File: config.mk
export PLATFORM = ihp-sg13g2
export DESIGN_NAME = usr_sequencer_flat
export DESIGN_NICKNAME = d
export VERILOG_FILES = /design/src/rtl/usr_sequencer_pkg.sv /design/src/rtl/usr_sequencer_if.sv /design/src/rtl/usr_sequencer_usr.sv /design/src/rtl/usr_sequencer.sv /design/src/flat_wrapper.sv
export SDC_FILE = /design/constraint.sdc
export NUM_CORES = 1
export LEC_CHECK = 0
export ABC_AREA = 1
export BUFFER_PORTS_ARGS = -buffer_cell sg13g2_buf_2
export CORE_AREA = 20 20 83 86
export CTS_BUF_LIST = sg13g2_buf_4 sg13g2_buf_8
export DETAILED_ROUTE_END_ITERATION = 8
export DIE_AREA = 0 0 103 106
export PLACE_DENSITY = 0.66
export RECOVER_POWER = 50
export SLEW_MARGIN = 20
export SYNTH_ARGS = -nofsm -noshare
export SYNTH_HDL_FRONTEND = slang
export SYNTH_SLANG_ARGS = --single-unit
File: constraint.sdc
create_clock -name clk -period 2.8 [get_ports clk]
set_input_delay 0.84 -clock clk [delete_from_list [all_inputs] [get_ports clk]]
set_output_delay 0.84 -clock clk [all_outputs]
set_load 0.01 [all_outputs]
File: src/rtl/usr_sequencer_pkg.sv
// usr_sequencer shared definitions
// Opcode, datapath select and FSM state encodings.
package usr_sequencer_pkg;

   typedef enum logic [1:0] {
      OP_LOAD = 2'b00,
      OP_SHR  = 2'b01,
      OP_SHL  = 2'b10,
      OP_ROR  = 2'b11
   } op_e;

   typedef enum logic [1:0] {
      SEL_HOLD = 2'b00,
      SEL_SHR  = 2'b01,
      SEL_SHL  = 2'b10,
      SEL_LOAD = 2'b11
   } sel_e;

   typedef enum logic [1:0] {
      IDLE = 2'b00,
      EXEC = 2'b01,
      DONE = 2'b10
   } state_e;

endpackage

File: src/rtl/usr_sequencer_if.sv
// usr_sequencer command handshake bundle
// Host drives the command; the sequencer answers with cmd_ready.
interface usr_sequencer_if #(
   parameter int WIDTH = 4,
   parameter int CNT_W = 3
);
   logic             cmd_valid;
   logic             cmd_ready;
   logic [1:0]       cmd_op;
   logic [CNT_W-1:0] cmd_count;
   logic [WIDTH-1:0] cmd_data;
   logic             cmd_fill;

   modport master (
      output cmd_valid, cmd_op, cmd_count, cmd_data, cmd_fill,
      input  cmd_ready
   );

   modport slave (
      input  cmd_valid, cmd_op, cmd_count, cmd_data, cmd_fill,
      output cmd_ready
   );
endinterface

File: src/rtl/usr_sequencer_usr.sv
// universal_shift_register: hold / shift right / shift left / load
// so_o captures the bit displaced by the latest shift.
module universal_shift_register
   import usr_sequencer_pkg::*;
#(
   parameter int WIDTH = 4
) (
   input  logic             clk,
   input  logic             rst_n,
   input  sel_e             sel_i,
   input  logic             right_i,
   input  logic             left_i,
   input  logic [WIDTH-1:0] par_i,
   output logic [WIDTH-1:0] q_o,
   output logic             so_o
);

   logic [WIDTH-1:0] q_q;
   logic             so_q;

   // Register update selected by the mode input
   always_ff @(posedge clk or negedge rst_n) begin
      if (!rst_n) begin
         q_q  <= '0;
         so_q <= 1'b0;
      end else begin
         unique case (sel_i)
            SEL_HOLD: ;
            SEL_SHR: begin
               q_q  <= {right_i, q_q[WIDTH-1:1]};
               so_q <= q_q[0];
            end
            SEL_SHL: begin
               q_q  <= {q_q[WIDTH-2:0], left_i};
               so_q <= q_q[WIDTH-1];
            end
            SEL_LOAD: begin
               q_q  <= par_i;
               so_q <= 1'b0;
            end
         endcase
      end
   end

   assign q_o  = q_q;
   assign so_o = so_q;

endmodule

File: src/rtl/usr_sequencer.sv
// usr_sequencer: command FSM driving a universal shift register
// One command at a time; done pulses one cycle after the last update.
module usr_sequencer
   import usr_sequencer_pkg::*;
#(
   parameter int WIDTH = 4,
   parameter int CNT_W = 3
) (
   input  logic             clk,
   input  logic             clr,
   usr_sequencer_if.slave   cmd,
   output logic [WIDTH-1:0] data_out,
   output logic             serial_out,
   output logic             busy,
   output logic             done
);

   state_e           state_q;
   op_e              op_q;
   logic [CNT_W-1:0] cnt_q;
   logic [WIDTH-1:0] data_q;
   logic             fill_q;
   logic             done_q;

   sel_e             sel;
   logic             right_in;
   logic             left_in;

   // Command latch, remaining-count and state sequencing
   always_ff @(posedge clk or negedge clr) begin
      if (!clr) begin
         state_q <= IDLE;
         op_q    <= OP_LOAD;
         cnt_q   <= '0;
         data_q  <= '0;
         fill_q  <= 1'b0;
         done_q  <= 1'b0;
      end else begin
         unique case (state_q)
            IDLE: begin
               done_q <= 1'b0;
               if (cmd.cmd_valid) begin
                  op_q   <= op_e'(cmd.cmd_op);
                  cnt_q  <= cmd.cmd_count;
                  data_q <= cmd.cmd_data;
                  fill_q <= cmd.cmd_fill;
                  if (op_e'(cmd.cmd_op) == OP_LOAD ||
                      cmd.cmd_count != '0) begin
                     state_q <= EXEC;
                  end else begin
                     state_q <= DONE;
                     done_q  <= 1'b1;
                  end
               end
            end
            EXEC: begin
               if (op_q != OP_LOAD) begin
                  cnt_q <= cnt_q - 1'b1;
               end
               if (op_q == OP_LOAD || cnt_q == 1) begin
                  state_q <= DONE;
                  done_q  <= 1'b1;
               end
            end
            DONE: begin
               state_q <= IDLE;
               done_q  <= 1'b0;
            end
            default: begin
               state_q <= IDLE;
               done_q  <= 1'b0;
            end
         endcase
      end
   end

   // Datapath mode and serial inputs for the current EXEC cycle
   always_comb begin
      sel      = SEL_HOLD;
      right_in = 1'b0;
      left_in  = 1'b0;
      if (state_q == EXEC) begin
         unique case (op_q)
            OP_LOAD: sel = SEL_LOAD;
            OP_SHR: begin
               sel      = SEL_SHR;
               right_in = fill_q;
            end
            OP_SHL: begin
               sel     = SEL_SHL;
               left_in = fill_q;
            end
            OP_ROR: begin
               sel      = SEL_SHR;
               right_in = data_out[0];
            end
         endcase
      end
   end

   universal_shift_register #(
      .WIDTH (WIDTH)
   ) u_usr (
      .clk     (clk),
      .rst_n   (clr),
      .sel_i   (sel),
      .right_i (right_in),
      .left_i  (left_in),
      .par_i   (data_q),
      .q_o     (data_out),
      .so_o    (serial_out)
   );

   assign cmd.cmd_ready = (state_q == IDLE);
   assign busy          = (state_q != IDLE);
   assign done          = done_q;

endmodule

File: src/flat_wrapper.sv
// flat-port wrapper written by rule: the top's interface ports become plain ports
module usr_sequencer_flat import usr_sequencer_pkg::*;
#(
   parameter int WIDTH = 4,
   parameter int CNT_W = 3
)
  (clk, clr, data_out, serial_out, busy, done, cmd_cmd_valid, cmd_cmd_op, cmd_cmd_count, cmd_cmd_data, cmd_cmd_fill, cmd_cmd_ready);
  usr_sequencer_if #(.WIDTH(WIDTH), .CNT_W(CNT_W)) cmd_i ();
  input  logic clk;
  input  logic clr;
  output logic [WIDTH-1:0] data_out;
  output logic serial_out;
  output logic busy;
  output logic done;
  input wire logic [$bits(cmd_i.cmd_valid)-1:0] cmd_cmd_valid;
  input wire logic [$bits(cmd_i.cmd_op)-1:0] cmd_cmd_op;
  input wire logic [$bits(cmd_i.cmd_count)-1:0] cmd_cmd_count;
  input wire logic [$bits(cmd_i.cmd_data)-1:0] cmd_cmd_data;
  input wire logic [$bits(cmd_i.cmd_fill)-1:0] cmd_cmd_fill;
  output wire logic [$bits(cmd_i.cmd_ready)-1:0] cmd_cmd_ready;
  assign cmd_i.cmd_valid = cmd_cmd_valid;
  assign cmd_i.cmd_op = cmd_cmd_op;
  assign cmd_i.cmd_count = cmd_cmd_count;
  assign cmd_i.cmd_data = cmd_cmd_data;
  assign cmd_i.cmd_fill = cmd_cmd_fill;
  assign cmd_cmd_ready = cmd_i.cmd_ready;
  usr_sequencer #(.WIDTH(WIDTH), .CNT_W(CNT_W)) u_core (.clk(clk), .clr(clr), .cmd(cmd_i), .data_out(data_out), .serial_out(serial_out), .busy(busy), .done(done));
endmodule
==> out/metrics.yaml, run 1 <==
status: "complete, no violations"
setup.worst_path.start: "cmd_cmd_valid"
cp-start-kind: "primary input"
nFillCells: 245
max_freq_ghz: 0.647
cts_hold_buf: 0
syn_inst: 108
pin_count: 21
grt_usage: 0.0414
drc: 0
ant_nets: 0
num_antenna_cells: 0
grt-ovfl-total: 0
clock_skew_ns: 0.00226
setup_viol: 0
yosysWarnings: 1
core_um2: 3770
grt_pass1_vias: 812
cts_buffers: 5
arrival_ns: 1.61
final-seq-area_um2: 882
drive_gt1_frac: 0.173
grt_pass1_wl_um: 4850
cts_resized: 0
yosysSeqAreaShare: 0.527
slew-limit-headroom: 0.867
drt_wl_total_um: 2850
hpwl_um: 2340
synthesis.area_um2: 1670
via_per_inst: 5.35
rr_endpoint: "u_core.u_usr.q_o[1]"
hold_class: "reg -> reg"
period_needed_ns: 1.54
path_class: "in -> reg"
start_util: 0.444
setup_tns_ns: 0
r2r_cells: 8
cts_buffer_depth: 2
tap_cells: 0
rsz0062_at_grt: "false"
power.density_nw_per_um2: 540
drv_cap: 0
dr.pass1.iters: 4
drt_iter0_drc: 38
clk_latency_ns: 0.18
numPortBuffers: 20
rrSetupSlack_ns: 1.73
r2r-start: "u_core.state_q[1]"
synthDistinctLibCells: 20
tightest_slew_ns: 0.333
synth.avg_cell_area_um2: 15.5
switching_power_uw: 299
final_area_um2: 1940
clock_tree.htree_level_count: 2
die_x_um: 103
cp-end-kind: "register"
grt_max_degree: 9
cts_root_buf: "buf_4"
crit_fanout: 6
wl_per_cell_um: 20.5
ir_drop_uv: 5500
synthTopCellsByArea: "dfrbpq_1, nand2_1, nor2_1"
route.vias.total: 744
netSwitchingFraction: 0.286
area_growth_pct: 15.6
ys_ff_latch: 18
clkPwrFrac: 0.119
placed_area_um2: 1880
std_cell_rows: 16
antenna_found_initial: 0
p_leak_uw: 0.119
cts_sinks: 18
nets: 152
crit_path_end: "u_core.fill_q"
slew_violations: 0
p_int_uw: 746
period_share: 0.552
seqPwrFrac: 0.566
multi_input_area_um2: 711
crit_required_ns: 2.87
yosys.area.top_type: "dfrbpq_1"
cts_tree: "built"
cts_setup_buffers: 0
syn_nets: 121
drv_fanout: 0
synth_top_area_frac: 0.527
hold_violations: 0
comb_power_share: 0.315
gp_congestion: 0.486
clk_pin_slew_ns: 0.04
die_h_um: 106
die-area_um2: 10900
-- cell type report --
class	instances	share of cell area
Sequential cell	18	0.455
Multi-Input combinational cell	80	0.367
Timing Repair Buffer	26	0.112
Clock buffer	5	0.0375
Inverter	8	0.0225
Clock inverter	2	0.00562
-- power groups by stage --
| stage | Combinational [uW] | Sequential (uW) | Clock (uW) |
|---|---|---|---|
| after floorplan | 240 | 587 | 0 |
| after global placement | 339 | 599 | 0 |
| after detailed placement | 342 | 601 | 0 |
| after CTS | 345 | 597 | 127 |
| after global routing | 382 | 608 | 135 |
| final | 329 | 591 | 125 |
-- state kept, by name (all words and copies together) (netlist names) --
name               cells
u_core.data_q          4
u_core.u_usr.q_o       4
u_core.cnt_q           3
u_core.op_q            2
u_core.state_q         2
u_core.done            1
u_core.fill_q          1
u_core.u_usr.so_o      1
-- cells in the mapped netlist --
| master | instances |
|---|---|
| nor2_1 | 20 |
| nand2b_1 | 3 |
| nor3_2 | 1 |
| nand2_1 | 22 |
| nand3_1 | 3 |
| inv_1 | 8 |
| nand4_1 | 1 |
| xor2_1 | 1 |
| nand2_2 | 1 |
| buf_2 | 1 |
| mux2_1 | 2 |
| mux2_2 | 3 |
| nor3_1 | 3 |
| nor2_2 | 2 |
| dfrbpq_1 | 18 |
| buf_4 | 1 |
| nor2b_1 | 1 |
| xnor2_1 | 1 |
| o21ai_1 | 5 |
| a21oi_1 | 11 |
-- layer usage --
| layer | wire length, um | share of wire | GRT usage |
|---|---|---|---|
| Metal2 | 1650 | 0.58 | 0.113 |
| Metal3 | 1190 | 0.42 | 0.0606 |
| Metal4 | 15 | 0.0053 | 0 |
| Metal5 | 0 | 0 | 0 |
-- worst min path at each step --
stage / start / to / slack (ns) / cells past startpoint
final: u_core.u_usr.so_o / u_core.u_usr.so_o / 0.30 / 2
after global routing: u_core.u_usr.so_o / u_core.u_usr.so_o / 0.34 / 2
after CTS: u_core.u_usr.so_o / u_core.u_usr.so_o / 0.31 / 2
after detailed placement: u_core.u_usr.so_o / u_core.u_usr.so_o / 0.30 / 2
after global placement: u_core.u_usr.so_o / u_core.u_usr.so_o / 0.30 / 2
after floorplan: u_core.fill_q / u_core.u_usr.q_o[0] / 0.29 / 2
-- worst max-delay path: stages --
cell    delay, ns
buf_1        0.06
inv_1        0.03
nor3_1       0.27
buf_1        0.21
mux2_2       0.20
-- per-stage QoR --
step	cells	util	total power [uW]	setup slack (ns)	hold WS, ns
2_1_floorplan	108	-	827	1.32	0.289
3_3_place_gp	132	0.497	938	1.19	0.296
3_5_place_dp	132	0.497	943	1.18	0.299
4_1_cts	139	0.519	1070	1.25	0.308
5_1_grt	139	0.513	1130	1.13	0.339
6_report	139	0.513	1040	1.26	0.302
-- kinds of logic after synthesis --
logic type                synth area share
AOI/OAI and AO/OA                   0.0867
xor gates and xnor gates            0.0173
buffers and inverters               0.0401
DFF                                  0.527
muxes                               0.0574
and+or+nand+nor                      0.272
-- cell usage in the layout (no fill, tap or decap), drive strengths merged --
| master | count |
|---|---|
| a21oi | 11 |
| buf | 31 |
| dfrbpq | 18 |
| inv | 10 |
| mux2 | 5 |
| nand2 | 23 |
| nand2b | 3 |
| nand3 | 3 |
| nand4 | 1 |
| nor2 | 22 |
| nor2b | 1 |
| nor3 | 4 |
| o21ai | 5 |
| xnor2 | 1 |
| xor2 | 1 |
No activity file was read; power rests on OpenSTA's default activity.
==> run 2: changes to the inputs <==
--- a/config.mk
+++ b/config.mk
@@ -5,13 +5,13 @@
 export SDC_FILE = /design/constraint.sdc
 export NUM_CORES = 1
 export LEC_CHECK = 0
-export ABC_AREA = 1
+export ABC_AREA = 0
 export BUFFER_PORTS_ARGS = -buffer_cell sg13g2_buf_2
 export CORE_AREA = 20 20 83 86
 export CTS_BUF_LIST = sg13g2_buf_4 sg13g2_buf_8
 export DETAILED_ROUTE_END_ITERATION = 8
 export DIE_AREA = 0 0 103 106
-export PLACE_DENSITY = 0.66
+export PLACE_DENSITY = 0.69
 export RECOVER_POWER = 50
 export SLEW_MARGIN = 20
 export SYNTH_ARGS = -nofsm -noshare
==> constraint.sdc (replaced) <==
create_clock -name clk -period 1.29 [get_ports clk]
set_input_delay 0.387 -clock clk [delete_from_list [all_inputs] [get_ports clk]]
set_output_delay 0.387 -clock clk [all_outputs]
set_load 0.01 [all_outputs]
==> out/metrics.yaml, run 2 <==
status: "complete, no violations"
hpwl_um: 2180
period_share: 0.825
gp_congestion: 0.490
grt_pass1_vias: 698
synthTopCellsByCount: "dfrbpq_1, mux2_1, o21ai_1"
synthXorXnorAreaFrac: 0
cts_root_buf: "buf_4"
pin_count: 21
dr.pass1.iters: 4
synth_compound_area_frac: 0.109
power.density_nw_per_um2: 1240
ir_drop_uv: 11300
cts_resized: 0
hold_violations: 0
path_cells: "inv_1 > nand2_2 > inv_4 > buf_2"
drv_fanout: 0
drive_gt1_frac: 0.237
cts_buffers: 5
max_freq_ghz: 0.939
synthMuxAreaShare: 0.140
final_cell_mix: "buf_2, dfrbpq_1, mux2_1"
start_util: 0.450
wl_metal2_um: 1510
num_antenna_cells: 0
synth_comb_area_leader: "simple AND/OR/NAND/NOR gates"
die-area_um2: 10900
cts_hold_buf: 0
nFillCells: 228
final_area_um2: 1920
cp_slowest_cell: "dfrbpq_1"
drt_wl_total_um: 2660
yosys_most_used_dff: "dfrbpq_1"
path_class: "reg -> out"
setup_viol: 0
clk_latency_ns: 0.18
slew-limit-headroom: 0.890
yosysMostFrequentCell: "dfrbpq_1"
synthTopCellsByArea: "dfrbpq_1, mux2_1, o21ai_1"
yosysSeqAreaShare: 0.520
wl_per_cell_um: 22.5
route.vias.total: 690
area_growth_pct: 13.4
cts_tree: "built"
fin_util: 0.510
yosys.area.top_type: "dfrbpq_1"
tightest_slew_ns: 0.275
cp-start-kind: "register"
antenna_found_initial: 0
synth.avg_cell_area_um2: 19.1
hold_class: "reg -> reg"
die_x_um: 103
cp-end-kind: "primary output"
drv_cap: 0
synth_top_area_frac: 0.520
clk_pin_slew_ns: 0.04
whs_ns: 0.310
setup_ws_ns: 0.225
grt_usage: 0.0363
period_needed_ns: 1.06
grt_max_degree: 9
syn_inst: 89
crit_family: "flip-flops"
cts_buffer_depth: 2
clock_skew_ns: 0.00147
rsz0062_at_grt: "false"
slew_violations: 0
rrSetupSlack_ns: 0.27
synthesis.area_um2: 1700
dp_slack_ns: 0.241
core_um2: 3770
p_leak_uw: 0.124
placed_area_um2: 1850
cts_sinks: 18
grt-ovfl-total: 0
slowest_delay_ns: 0.23
yosysWarnings: 1
die_h_um: 106
ant_nets: 0
tap_cells: 0
std_cell_rows: 16
arrival_ns: 0.68
nets: 131
ys_ff_latch: 18
synthDistinctLibCells: 25
numPortBuffers: 20
dr_wl_metal4_um: 57
final-seq-area_um2: 882
grt_pass1_wl_um: 4200
drc: 0
setup_tns_ns: 0
final_common_cell: "buf_2"
cts_setup_buffers: 0
crit_required_ns: 0.90
crit_fanout: 8
cp_num_buf_inv: 3
top_layer_used: "Metal4"
wl_metal3_um: 1090
syn_nets: 102
multi_input_area_um2: 691
clock_tree.htree_level_count: 2
via_per_inst: 5.85
drt_iter0_drc: 23
synth-simple-area-share: 0.164
==> run 2: cells by family after synthesis <==
logic type | after synthesis
buffers and inverters | 9
DFF | 18
muxes | 12
and+or+nand+nor | 31
AOI/OAI and AO/OA | 19
==> run 2: per-stage QoR <==
stage | total power (uW) | std cells
finish | 2390 | 118
detailed placement | 2150 | 111
floorplan | 1990 | 89
global route | 2550 | 118
CTS | 2430 | 118
global placement | 2130 | 111
==> run 2: power by group <==
part | internal (uW) | switching, uW | total, uW
registers | 1140 | 144 | 1280
logic | 456 | 384 | 840
clock network | 147 | 121 | 268
==> run 2: area by class of cell <==
| type | count | area share |
|---|---|---|
| inverter | 6 | 0.0264 |
| clock inverter | 2 | 0.00566 |
| sequential | 18 | 0.458 |
| clock buffer | 5 | 0.0377 |
| timing repair buffer | 25 | 0.112 |
| multi-input combinational | 62 | 0.359 |
==> run 2: worst reg2reg max path: stages (launching register included) <==
cell and delay [ns]:
dfrbpq_1 0.23, inv_1 0.08, nand2_2 0.07, inv_4 0.03, nand2_1 0.23, or2_1 0.19, o21ai_1 0.05
==> run 2: worst paths after layout <==
path,from,endpoint,depth (start not counted)
min,u_core.u_usr.so_o,u_core.u_usr.so_o,2
max,u_core.state_q[0],cmd_cmd_ready,4
min reg2reg,u_core.u_usr.so_o,u_core.u_usr.so_o,2
min in group asynchronous,clr,u_core.state_q[0],1
max reg2reg,u_core.state_q[0],u_core.done,6
max in group asynchronous,clr,u_core.data_q[2],2
==> run 2: metal layers <==
layer,up-vias,track usage
Metal4,0,0
Metal5,-,0
Metal2,290,0.0979
Metal3,14,0.0540
Metal1,386,-
==> run 3: changes to the inputs <==
==> constraint.sdc (replaced) <==
create_clock -name clk -period 0.9 [get_ports clk]
set_input_delay 0.27 -clock clk [delete_from_list [all_inputs] [get_ports clk]]
set_output_delay 0.27 -clock clk [all_outputs]
set_load 0.01 [all_outputs]
==> out/metrics.yaml, run 3 (synthesis results as in run 2) <==
wl_metal3_um: 1080
grt-ovfl-total: 0
die_h_um: 106
max_freq_ghz: 1.16
ir_drop_uv: 11800
drt_iter0_drc: 45
crit_fanout: 4
core_um2: 3770
clock_skew_ns: 0.00277
clk_latency_ns: 0.18
cts_tree: "built"
wl_metal2_um: 1560
drt_wl_total_um: 2680
setup_viol: 0
numPortBuffers: 20
final_cell_mix: "buf_2, dfrbpq_1, mux2_1, buf_1, o21ai_1"
cp-end-kind: "primary output"
setup_ws_ns: 0.0405
pin_count: 21
dr_wl_metal4_um: 39
drv_cap: 0
r2r_cells: 4
antenna_found_initial: 0
hpwl_um: 2190
cp-start-kind: "register"
drive_gt1_frac: 0.268
hold_violations: 0
start_util: 0.450
via_per_inst: 5.76
clock_tree.htree_level_count: 2
grt_max_degree: 9
cts_sinks: 18
cts_buffers: 5
slew-limit-headroom: 0.909
power.density_nw_per_um2: 1780
drv_fanout: 0
hold_depth: 2
dp_slack_ns: -0.0122
p_leak_uw: 0.122
fin_util: 0.531
crit_required_ns: 0.63
grt_pass1_vias: 708
num_antenna_cells: 0
nets: 136
cts_root_buf: "buf_4"
tightest_slew_ns: 0.229
wl_per_cell_um: 21.8
die_x_um: 103
ant_nets: 0
dr.pass1.iters: 4
period_share: 0.955
grt_usage: 0.0376
period_needed_ns: 0.860
slew_violations: 0
final_common_cell: "buf_2"
rsz0062_at_grt: "false"
clk_pin_slew_ns: 0.04
top_layer_used: "Metal4"
drc: 0
die-area_um2: 10900
hold_class: "in -> reg"
area_growth_pct: 18.1
tap_cells: 0
status: "complete, no violations"
route.vias.total: 709
std_cell_rows: 16
arrival_ns: 0.59
path_class: "reg -> out"
gp_congestion: 0.491
grt_pass1_wl_um: 4300
cts_buffer_depth: 2
==> run 3: repair_timing <==
| action | CTS | global route |
|---|---|---|
| hold buffers | 0 | 0 |
| setup buffers | 1 | 3 |
| gates resized for setup | 2 | 1 |
| endpoints found under the setup margin | 2 | 2 |
| pin swaps | 0 | 1 |
==> run 3: area by class of cell <==
type	instances	area, um^2
inverter	6	52.6
sequential	18	885
clock inverter	2	10.9
clock buffer	5	72.6
timing repair buffer	30	281
fill	217	1770
multi-input combinational	62	700
==> run 3: report_power, final <==
group          internal, uW  total, uW  switching (uW)
logic                   770       1370             598
registers              1640       1830             187
clock network           210        377             167
total                  2620       3570             952
==> run 3: through the flow <==
stage / instances / instance area (um^2) / TNS [ns] / hold WS, ns / total power, uW
final: 123 / 2000 / 0 / 0.281 / 3570
after CTS: 120 / 1980 / 0 / 0.274 / 3550
after global routing: 123 / 2000 / 0 / 0.267 / 3810
after global placement: 112 / 1890 / 0 / 0.301 / 3110
after detailed placement: 112 / 1890 / -0.0240 / 0.303 / 3150
after floorplan: 89 / 1700 / 0 / 0.276 / 2850
==> run 3: path summary, 6_finish.rpt <==
check,to,slack (ns),startpoint
min in group asynchronous,u_core.state_q[1],0.30,clr
max,cmd_cmd_ready,0.04,u_core.state_q[0]
max in group asynchronous,u_core.u_usr.q_o[1],0.30,clr
min,u_core.data_q[0],0.28,cmd_cmd_data[0]
min reg2reg,u_core.u_usr.so_o,0.30,u_core.u_usr.so_o
max reg2reg,u_core.u_usr.q_o[3],0.05,u_core.state_q[1]
==> run 3: metal layers <==
layer | vias to the layer above | global-route usage
Metal5 | - | 0
Metal3 | 10 | 0.0533
Metal4 | 0 | 0
Metal2 | 303 | 0.105
Metal1 | 396 | -
==> run 3: critical path, cell delays in order, from the launching register on <==
cell      delay [ns]
dfrbpq_2        0.19
inv_2           0.04
nand2_2         0.07
inv_4           0.04
buf_8           0.07
